--- src/rtl/simple_unshuffler_pkg.sv ---
// Shared types and sizing helpers for the tile unshuffler.
// The FILL/DRAIN buffer state and the element/beat count helpers live here.
package simple_unshuffler_pkg;

    typedef enum logic {
        FILL  = 1'b0,
        DRAIN = 1'b1
    } buf_state_e;

    localparam int unsigned DEF_DATA_WIDTH = 64;
    localparam int unsigned DEF_ELEM_WIDTH = 8;
    localparam int unsigned DEF_ELEMS      = DEF_DATA_WIDTH / DEF_ELEM_WIDTH;

    function automatic int unsigned elems_per_beat(input int unsigned dw, input int unsigned ew);
        return dw / ew;
    endfunction

    function automatic int unsigned cnt_width(input int unsigned n);
        return (n > 1) ? $clog2(n) : 1;
    endfunction

endpackage

--- src/rtl/unshuffler_tile_buf.sv ---
// One N x N element tile buffer: fills row-wise, drains column-wise (transposed).
// Write and read are mutually exclusive by state, so one buffer never sees both.
module unshuffler_tile_buf
    import simple_unshuffler_pkg::*;
#(
    parameter int unsigned DataWidth = DEF_DATA_WIDTH,
    parameter int unsigned ElemWidth = DEF_ELEM_WIDTH
) (
    input  logic                 clk_i,
    input  logic                 rst_ni,
    input  logic                 wr_en_i,
    input  logic [DataWidth-1:0] wr_data_i,
    input  logic                 rd_en_i,
    output buf_state_e           state_o,
    output logic [DataWidth-1:0] rd_data_o,
    output logic                 last_wr_o,
    output logic                 last_rd_o
);
    localparam int unsigned N    = elems_per_beat(DataWidth, ElemWidth);
    localparam int unsigned CntW = cnt_width(N);
    localparam logic [CntW-1:0] LastIdx = CntW'(N - 1);

    logic [N-1:0][DataWidth-1:0] mem_q;
    logic [CntW-1:0]             wr_cnt_q, rd_cnt_q;
    buf_state_e                  state_q;
    logic [31:0]                 rd_base;

    assign state_o   = state_q;
    assign last_wr_o = (wr_cnt_q == LastIdx);
    assign last_rd_o = (rd_cnt_q == LastIdx);

    always_ff @(posedge clk_i or negedge rst_ni) begin
        if (!rst_ni) begin
            state_q  <= FILL;
            wr_cnt_q <= '0;
            rd_cnt_q <= '0;
            mem_q    <= '0;
        end else begin
            case (state_q)
                FILL: if (wr_en_i) begin
                    mem_q[wr_cnt_q] <= wr_data_i;
                    wr_cnt_q        <= last_wr_o ? '0 : wr_cnt_q + 1'b1;
                    if (last_wr_o) state_q <= DRAIN;
                end
                DRAIN: if (rd_en_i) begin
                    rd_cnt_q <= last_rd_o ? '0 : rd_cnt_q + 1'b1;
                    if (last_rd_o) state_q <= FILL;
                end
                default: state_q <= FILL;
            endcase
        end
    end

    // Output beat r gathers element r of every stored input beat.
    assign rd_base = 32'(rd_cnt_q) * ElemWidth;

    always_comb begin
        rd_data_o = '0;
        for (int c = 0; c < N; c++)
            rd_data_o[c*ElemWidth +: ElemWidth] = mem_q[c][rd_base +: ElemWidth];
    end

endmodule

--- src/rtl/simple_unshuffler.sv ---
// Element-wise tile transposer; SIMPLE_UNSHUFFLER_PINGPONG_EN selects two
// alternating tile buffers instead of one (single buffer when undefined).
module simple_unshuffler
    import simple_unshuffler_pkg::*;
#(
    parameter int unsigned DataWidth = DEF_DATA_WIDTH,
    parameter int unsigned ElemWidth = DEF_ELEM_WIDTH
) (
    input  logic                 clk_i,
    input  logic                 rst_ni,
    input  logic [DataWidth-1:0] data_i,
    input  logic                 data_valid_i,
    output logic                 data_ready_o,
    output logic [DataWidth-1:0] data_o,
    output logic                 data_valid_o,
    input  logic                 data_ready_i,
    output logic                 tile_done_o
);
`ifdef SIMPLE_UNSHUFFLER_PINGPONG_EN
    localparam int unsigned NumBufs = 2;
`else
    localparam int unsigned NumBufs = 1;
`endif

    logic [NumBufs-1:0]   wr_en, rd_en, last_wr, last_rd;
    buf_state_e           st      [NumBufs];
    logic [DataWidth-1:0] rd_data [NumBufs];
    logic [DataWidth-1:0] rd_beat;
    logic                 rd_last, in_hs, out_hs;

    assign in_hs  = data_valid_i && data_ready_o;
    assign out_hs = data_valid_o && data_ready_i;

    for (genvar b = 0; b < NumBufs; b++) begin : g_buf
        unshuffler_tile_buf #(
            .DataWidth(DataWidth),
            .ElemWidth(ElemWidth)
        ) u_buf (
            .clk_i    (clk_i),
            .rst_ni   (rst_ni),
            .wr_en_i  (wr_en[b]),
            .wr_data_i(data_i),
            .rd_en_i  (rd_en[b]),
            .state_o  (st[b]),
            .rd_data_o(rd_data[b]),
            .last_wr_o(last_wr[b]),
            .last_rd_o(last_rd[b])
        );
    end

`ifdef SIMPLE_UNSHUFFLER_PINGPONG_EN
    logic wr_sel_q, wr_sel_d, rd_sel_q, rd_sel_d;

    // Selectors flip on the last beat of a tile, so buffers strictly alternate.
    assign wr_sel_d = wr_sel_q ^ (in_hs && last_wr[wr_sel_q]);
    assign rd_sel_d = rd_sel_q ^ (out_hs && last_rd[rd_sel_q]);

    always_ff @(posedge clk_i or negedge rst_ni) begin
        if (!rst_ni) begin
            wr_sel_q <= 1'b0;
            rd_sel_q <= 1'b0;
        end else begin
            wr_sel_q <= wr_sel_d;
            rd_sel_q <= rd_sel_d;
        end
    end

    for (genvar b = 0; b < NumBufs; b++) begin : g_sel
        assign wr_en[b] = in_hs  && (wr_sel_q == 1'(b));
        assign rd_en[b] = out_hs && (rd_sel_q == 1'(b));
    end

    assign data_ready_o = (st[wr_sel_q] == FILL);
    assign data_valid_o = (st[rd_sel_q] == DRAIN);
    assign rd_beat      = rd_data[rd_sel_q];
    assign rd_last      = last_rd[rd_sel_q];
`else
    logic unused_last_wr;

    assign unused_last_wr = last_wr[0];
    assign wr_en          = in_hs;
    assign rd_en          = out_hs;
    assign data_ready_o   = (st[0] == FILL);
    assign data_valid_o   = (st[0] == DRAIN);
    assign rd_beat        = rd_data[0];
    assign rd_last        = last_rd[0];
`endif

    assign data_o      = data_valid_o ? rd_beat : '0;
    assign tile_done_o = out_hs && rd_last;

endmodule
--- config.mk ---
export PLATFORM = ihp-sg13g2
export DESIGN_NAME = simple_unshuffler
export DESIGN_NICKNAME = d
export VERILOG_FILES = /design/src/rtl/simple_unshuffler_pkg.sv /design/src/rtl/unshuffler_tile_buf.sv /design/src/rtl/simple_unshuffler.sv
export SDC_FILE = /design/constraint.sdc
export NUM_CORES = 1
export LEC_CHECK = 0
export ABC_CLOCK_PERIOD_IN_PS = 1800
export BUFFER_PORTS_ARGS = -buffer_cell sg13g2_buf_1
export CAP_MARGIN = 25
export CORE_MARGIN = 35
export CORE_UTILIZATION = 40
export CTS_CLUSTER_DIAMETER = 30
export DETAILED_ROUTE_END_ITERATION = 6
export GPL_ROUTABILITY_DRIVEN = 0
export PLACE_DENSITY = 0.64
export SYNTH_ARGS = -nofsm -noshare
export SYNTH_HDL_FRONTEND = slang
export SYNTH_HIERARCHICAL = 1
export SYNTH_SLANG_ARGS = --single-unit
--- constraint.sdc ---
create_clock -name clk_i -period 1.8 [get_ports clk_i]
set_clock_uncertainty 0.1 [all_clocks]
set_input_delay 0.18 -clock clk_i [delete_from_list [all_inputs] [get_ports clk_i]]
set_output_delay 0.18 -clock clk_i [all_outputs]
set_load 0.005 [all_outputs]
==> metrics.md, run 1 <==
| Metric | Value |
|---|---|
| Final Hold Vio Count | `0` |
| All-Layer GR Usage | `7.28%` |
| VDD IR-drop max | `18,800 uV` |
| Syn nets | `1,557` |
| Initial DRC count | `548` |
| Via Count | `13,774` |
| Pins over their fanout limit | `1` |
| Initial Utilization | `40.7%` |
| Number of cell rows | `87` |
| Root buf cell | `buf_16` |
| CP peak stage delay | `230 ps` |
| Bufs and invs on worst path | `4` |
| CP Launch Type | `flop` |
| Crit-path leading delay family | `buffers and inverters` |
| Die Span Y | `404 microns` |
| Tcrit/Tclk final | `97.5%` |
| Wl on Metal2 | `49,500 microns` |
| Max Clk Rate | `570 MHz` |
| RSZ-0062 raised after global routing | `yes` |
| Slowest CP cell | `dfrbpq_2` |
| Worst-margin pin slew | `375 ps` |
| CP max FO | `8` |
| Metal3 WL | `43,900 microns` |
| CTS tree | `built` |
| Routed len/inst | `46.6 microns` |
| Grt ovf | `0` |
| Required time of the critical path | `1520 ps` |
| Final min period | `1750 ps` |
| Clk buf depth | `4` |
| Failing checks | `fanout limit` |
| Ports | `135` |
| Status | `complete, but fails checks` |
| Top Usage Layer GRT | `Metal2` |
| Reg-to-Reg End | `g_buf[0].u_buf/mem_q[132]` |
| Vias in the first global route | `15,654` |
| Most frequent cells in the layout | `552 x mux2_1, 516 x dfrbpq_1, 238 x buf_1` |
| WP data arrival | `1470 ps` |
| P_leak | `3970 nW` |
| Worst path most repeated cell | `buf_16` |
| Vias per cell | `6.82` |
| Yosys warning count | `4` |
| Die area | `164,000 sq um` |
| GR Util Metal2 | `17.2%` |
| PwrDens | `1090 nW/um^2` |
| Syn Area/Cell | `30.0 sq um` |
| Pins over their slew limit | `0` |
| Setup-failing EPs final | `0` |
| Worst relative slew slack | `85.0%` |
| Metal4 GRT Util | `0%` |
| Total wire length | `94,100 microns` |
| Worst skew pair latency | `380 ps` |
| FF-to-FF setup slack | `120 ps` |
| CTS sink cnt | `519` |
| Core area | `110,000 sq um` |
| Area delta synth->final | `25.5%` |
| TritonCTS Buffers | `171` |
| MaxCap Viol Count | `0` |
| HPWL after DPL | `67,900 microns` |
| Commonest non-fill, non-tap cell in the layout | `mux2_1` |
| WL Metal4 | `667 microns` |
| Worst Setup End Kind | `primary output` |
| Utilization after layout | `51.1%` |
| Tapcell Cnt | `0` |
| DR pass1 iterations | `4` |
| Syn Inst Count | `1,489` |
| Htree depth | `5` |
| R2R cell count | `6` |
| Post-layout net count | `2,007` |
| Buffers on Ports | `134` |
| Share of cells above drive strength 1 | `23.3%` |
| Crit path kind | `reg -> out` |
| Initial antenna violation count | `5` |
| Cell Chain, Critical Path | `buf_16 -> buf_16 -> buf_16 -> mux4_1 -> mux2_1 -> and2_2 -> buf_8` |
| N_diodes | `0` |
| Pin count of the biggest net entering global routing | `17` |
| First-pass GRT wire length | `135,000 microns` |
| Hold_ws | `55.6 ps` |
| Cell Area, Synth | `44,700 sq um` |
| Worst min-delay path class | `in -> async` |
| Antenna Nets Post-Route | `0` |
| Metal3 Track Usage GR | `12.4%` |
| Die X | `404 microns` |
| RR Startpoint | `g_buf[0].u_buf/state_o` |
| Clock-pin slew on the worst setup and hold paths | `20 ps` |
| DR DRC count | `0` |
## area by class of cell
class / count / area [sq um]
Timing Repair Buffer: 448 / 5530
Clock buffer: 191 / 8470
Fill cell: 5411 / 53700
Sequential cell: 519 / 25400
Inverter: 2 / 10.9
Multi-Input combinational cell: 797 / 16300
Clock inverter: 62 / 388
## registers in the layout, indices dropped and copies added, names as in the netlist
register	count
g_buf.u_buf/wr_cnt_q	3
g_buf.u_buf/rd_cnt_q	3
g_buf.u_buf/state_o	1
g_buf.u_buf/mem_q	512
## per-layer routing
layer   vias up  part of all wire [%]
Metal5        -                     0
Metal4        0                  0.71
Metal3       78                    47
Metal2     6678                    53
Metal1     7018                     -
## through the flow
| step | setup slack [ps] | instance area, sq um | TNS [ps] | std cells | total power, mW |
|---|---|---|---|---|---|
| CTS | -23.3 | 55100 | -103 | 1989 | 60.5 |
| global placement | -29.0 | 45300 | -102 | 1724 | 38.7 |
| detailed placement | -52.1 | 45300 | -171 | 1724 | 39.0 |
| floorplan | 400 | 44700 | 0 | 1489 | 34.8 |
| finish | 45.2 | 56200 | 0 | 2019 | 61.2 |
| global route | -59.3 | 56200 | -1560 | 2019 | 63.4 |
## worst max-delay path by stage
stage | startpoint | endpoint | slack (ps) | depth (start not counted)
CTS | g_buf[0].u_buf/rd_cnt_q[0] | data_o[62] | -20 | 8
floorplan | g_buf[0].u_buf/state_o | g_buf[0].u_buf/mem_q[206] | 400 | 9
detailed placement | data_valid_i | g_buf[0].u_buf/mem_q[503] | -50 | 7
global placement | data_valid_i | g_buf[0].u_buf/mem_q[471] | -30 | 7
finish | g_buf[0].u_buf/rd_cnt_q[0] | data_o[62] | 50 | 7
global route | g_buf[0].u_buf/rd_cnt_q[1] | data_o[36] | -60 | 7
## timing repair
item	CTS	global route
endpoints found under the hold margin	1	0
gates resized for setup	139	91
pin swaps	0	2
hold buffers	1	0
setup buffers	11	30
endpoints found under the setup margin	65	94
## where the power goes
part	switching (mW)	internal [mW]	total [mW]
registers	1.94	23.3	25.2
logic	5.52	10.1	15.6
clock network	5.20	15.2	20.4
Power figures use the tool's default switching activity.
==> inputs of run 2 (changes only) <==
- CORE_MARGIN: 35 -> 22
- REMOVE_ABC_BUFFERS: not set -> 1
==> metrics.md, run 2 (synthesis results as in run 1) <==
| Metric | Value |
|---|---|
| Core area | `111,000 sq um (+1.1%)` |
| Cell Chain, Critical Path | `buf_16 -> buf_1 -> mux4_1 -> mux2_1 -> and2_1 -> buf_1` |
| Most flops, register | `g_buf.u_buf/mem_q` |
| Tcrit/Tclk final | `96.9% (-0.63 points)` |
| VDD IR-drop max | `12,100 uV (-36%)` |
| Fillers | `5,461 (+0.92%)` |
| RR Startpoint | `g_buf[0].u_buf/state_o` |
| Hold_ws | `39.0 ps (-16.6 ps)` |
| Via Count | `13,704 (-0.51%)` |
| Design internal power | `50.5 mW (+4.0%)` |
| P_leak | `3980 nW (+0.31%)` |
| Hold depth | `2` |
| Tapcell Cnt | `0 (unchanged)` |
| Comb pwr share | `22.8% (-2.7 points)` |
| Initial Utilization | `40.3% (-0.46 points)` |
| Share of cells above drive strength 1 | `21.8% (-1.5 points)` |
| RSZ-0062 raised after global routing | `yes` |
| Required time of the critical path | `1520 ps (about the same)` |
| Clk buf depth | `4 (unchanged)` |
| Hold Path Origin | `data_i[29]` |
| Htree depth | `5 (unchanged)` |
| Max FFs per register | `512 (unchanged)` |
| Pins over their fanout limit | `1 (unchanged)` |
| Die area | `143,000 sq um (-12%)` |
| CP max FO | `8 (unchanged)` |
| N_diodes | `0 (unchanged)` |
| Final min period | `1740 ps (-11.4 ps)` |
| All-Layer GR Usage | `7.51% (+0.23 points)` |
| Switching share of power | `19.7% (-0.95 points)` |
| HPWL after DPL | `57,500 microns (-15%)` |
| Clock-pin slew on the worst setup and hold paths | `20 ps (about the same)` |
| Buffers on Ports | `134 (unchanged)` |
| Hold Crit Endpoint | `g_buf[0].u_buf/mem_q[285]` |
| Vias in the first global route | `15,863 (+1.3%)` |
| Final Hold Vio Count | `0 (unchanged)` |
| Failing checks | `fanout limit` |
| Worst path most repeated cell | `buf_1` |
| Die Span Y | `378 microns (-6.4%)` |
| MaxCap Viol Count | `0 (unchanged)` |
| CTS tree | `built` |
| Initial antenna violation count | `0 (-5)` |
| Reg-to-Reg End | `g_buf[0].u_buf/mem_q[139]` |
| PwrDens | `1090 nW/um^2 (+0.12%)` |
| FF-to-FF setup slack | `160 ps (+40 ps)` |
| CP peak stage delay | `260 ps (+30 ps)` |
| Ports | `135 (unchanged)` |
| Pwr Total | `62.9 mW (+2.8%)` |
| WP data arrival | `1460 ps (about the same)` |
| Top flop regs | `g_buf.u_buf/mem_q: 512 flops, g_buf.u_buf/rd_cnt_q: 3 flops, g_buf.u_buf/wr_cnt_q: 3 flops` |
| R2R cell count | `6 (unchanged)` |
| Pin count of the biggest net entering global routing | `17 (unchanged)` |
| Worst min-delay path class | `in -> reg` |
| Most frequent cells in the layout | `567 x mux2_1, 515 x dfrbpq_1, 274 x buf_1` |
| Worst Setup End Kind | `primary output` |
| Total wire length | `82,800 microns (-12%)` |
| Setup-failing EPs final | `0 (unchanged)` |
| DR pass1 iterations | `4 (unchanged)` |
| Sequential Power Share | `40.1% (-1.1 points)` |
| Status | `complete, but fails checks` |
| Max Clk Rate | `574 MHz (+0.65%)` |
| Post-layout net count | `2,045 (+1.9%)` |
| Die X | `378 microns (-6.4%)` |
| Slowest CP cell | `dfrbpq_2` |
| Grt ovf | `0 (unchanged)` |
| Sw Pwr | `12.4 mW (-1.9%)` |
| Pins over their slew limit | `0 (unchanged)` |
| Vias per cell | `6.58 (-3.6%)` |
| DR DRC count | `0 (unchanged)` |
| Commonest non-fill, non-tap cell in the layout | `mux2_1` |
| Crit path kind | `reg -> out` |
| First-pass GRT wire length | `124,000 microns (-8.3%)` |
| Worst relative slew slack | `84.6% (-0.42 points)` |
| CTS sink cnt | `519 (unchanged)` |
| Number of cell rows | `88 (+1.1%)` |
| Area delta synth->final | `28.9%` |
| Antenna Nets Post-Route | `0 (unchanged)` |
| Clock share of power | `37.2% (+3.9 points)` |
| Routed len/inst | `39.7 microns (-15%)` |
| Worst-margin pin slew | `386 ps (+10.6 ps)` |
| Worst skew pair latency | `400 ps (+20 ps)` |
| CP Launch Type | `flop` |
| TritonCTS Buffers | `190 (+11%)` |
| Root buf cell | `buf_16` |
| Initial DRC count | `507 (-7.5%)` |
==> run 2: cell count changes in the layout (fill, tap and decap cells not counted), moves of 10 or more <==
| cell | before | now |
|---|---|---|
| buf_2 | 123 | 80 |
| buf_1 | 238 | 274 |
| dlygate4sd3_1 | 1 | 36 |
| buf_8 | 43 | 66 |
| inv_2 | 19 | 35 |
| mux2_1 | 552 | 567 |
| mux2_2 | 24 | 9 |
| inv_1 | 42 | 29 |
| buf_16 | 218 | 230 |
| and2_1 | 51 | 61 |
| and2_2 | 14 | 4 |
==> run 2: how the worst max path moves through the flow <==
stage	to	slack, ps	startpoint
floorplan	g_buf[0].u_buf/mem_q[0]	-1860	g_buf[0].u_buf/state_o
global placement	g_buf[0].u_buf/mem_q[146]	50	data_valid_i
detailed placement	g_buf[0].u_buf/mem_q[155]	20	data_valid_i
CTS	data_o[4]	-20	g_buf[0].u_buf/rd_cnt_q[1]
global route	data_o[39]	-50	g_buf[0].u_buf/rd_cnt_q[2]
finish	data_o[39]	60	g_buf[0].u_buf/rd_cnt_q[2]
==> run 2: per-stage QoR <==
step	setup TNS (ps)	std cells	setup slack [ps]	cell area [sq um]	util [%]
floorplan	-743760	1318	-1860	41700	-
global placement	0	1726	54.9	45400	40.9
detailed placement	0	1726	18.0	45400	40.9
CTS	-67.7	2071	-19.5	57000	51.3
global route	-593	2084	-51.1	57700	51.9
finish	0	2084	56.5	57700	51.9
==> run 2: what timing repair did <==
item,4_1_cts,5_1_grt
setup buffers,11,14
hold buffers,36,0
resized for setup,82,58
endpoints found under the hold margin,187,0
pin swaps,2,2
setup endpoints to repair,65,74
==> run 2: cell type report <==
class / instances / area [sq um] / area share, %
Multi-Input combinational cell: 797 / 16300 / 28.2
Inverter: 2 / 10.9 / 0.0189
Sequential cell: 519 / 25400 / 44.1
Timing Repair Buffer: 467 / 5580 / 9.69
Clock buffer: 230 / 9870 / 17.1
Clock inverter: 69 / 477 / 0.828
==> run 2: critical path, delay by kind of cell, from the launching register on <==
family	cells	cell delay, ps
AND/OR/NAND/NOR	1	90
flip-flops	1	260
multiplexers	2	390
buffers and inverters	3	330
==> run 2: layer usage <==
layer / vias to the layer above / GRT usage [%] / wire length (microns) / share of wire, %
Metal1: 7132 / - / - / -
Metal2: 6519 / 17.8 / 44000 / 53
Metal3: 53 / 12.7 / 38400 / 46
Metal4: 0 / 0.0324 / 474 / 0.57
Metal5: - / 0 / 0 / 0
==> run 2: power by group through the flow <==
stage          clock [mW]  combinational (mW)  sequential [mW]
3_3_place_gp            0                12.9             25.1
4_1_cts              23.5                13.9             25.2
5_1_grt              24.1                15.4             25.6
2_1_floorplan           0                9.91             25.2
3_5_place_dp            0                13.0             25.3
6_report             23.4                14.3             25.2
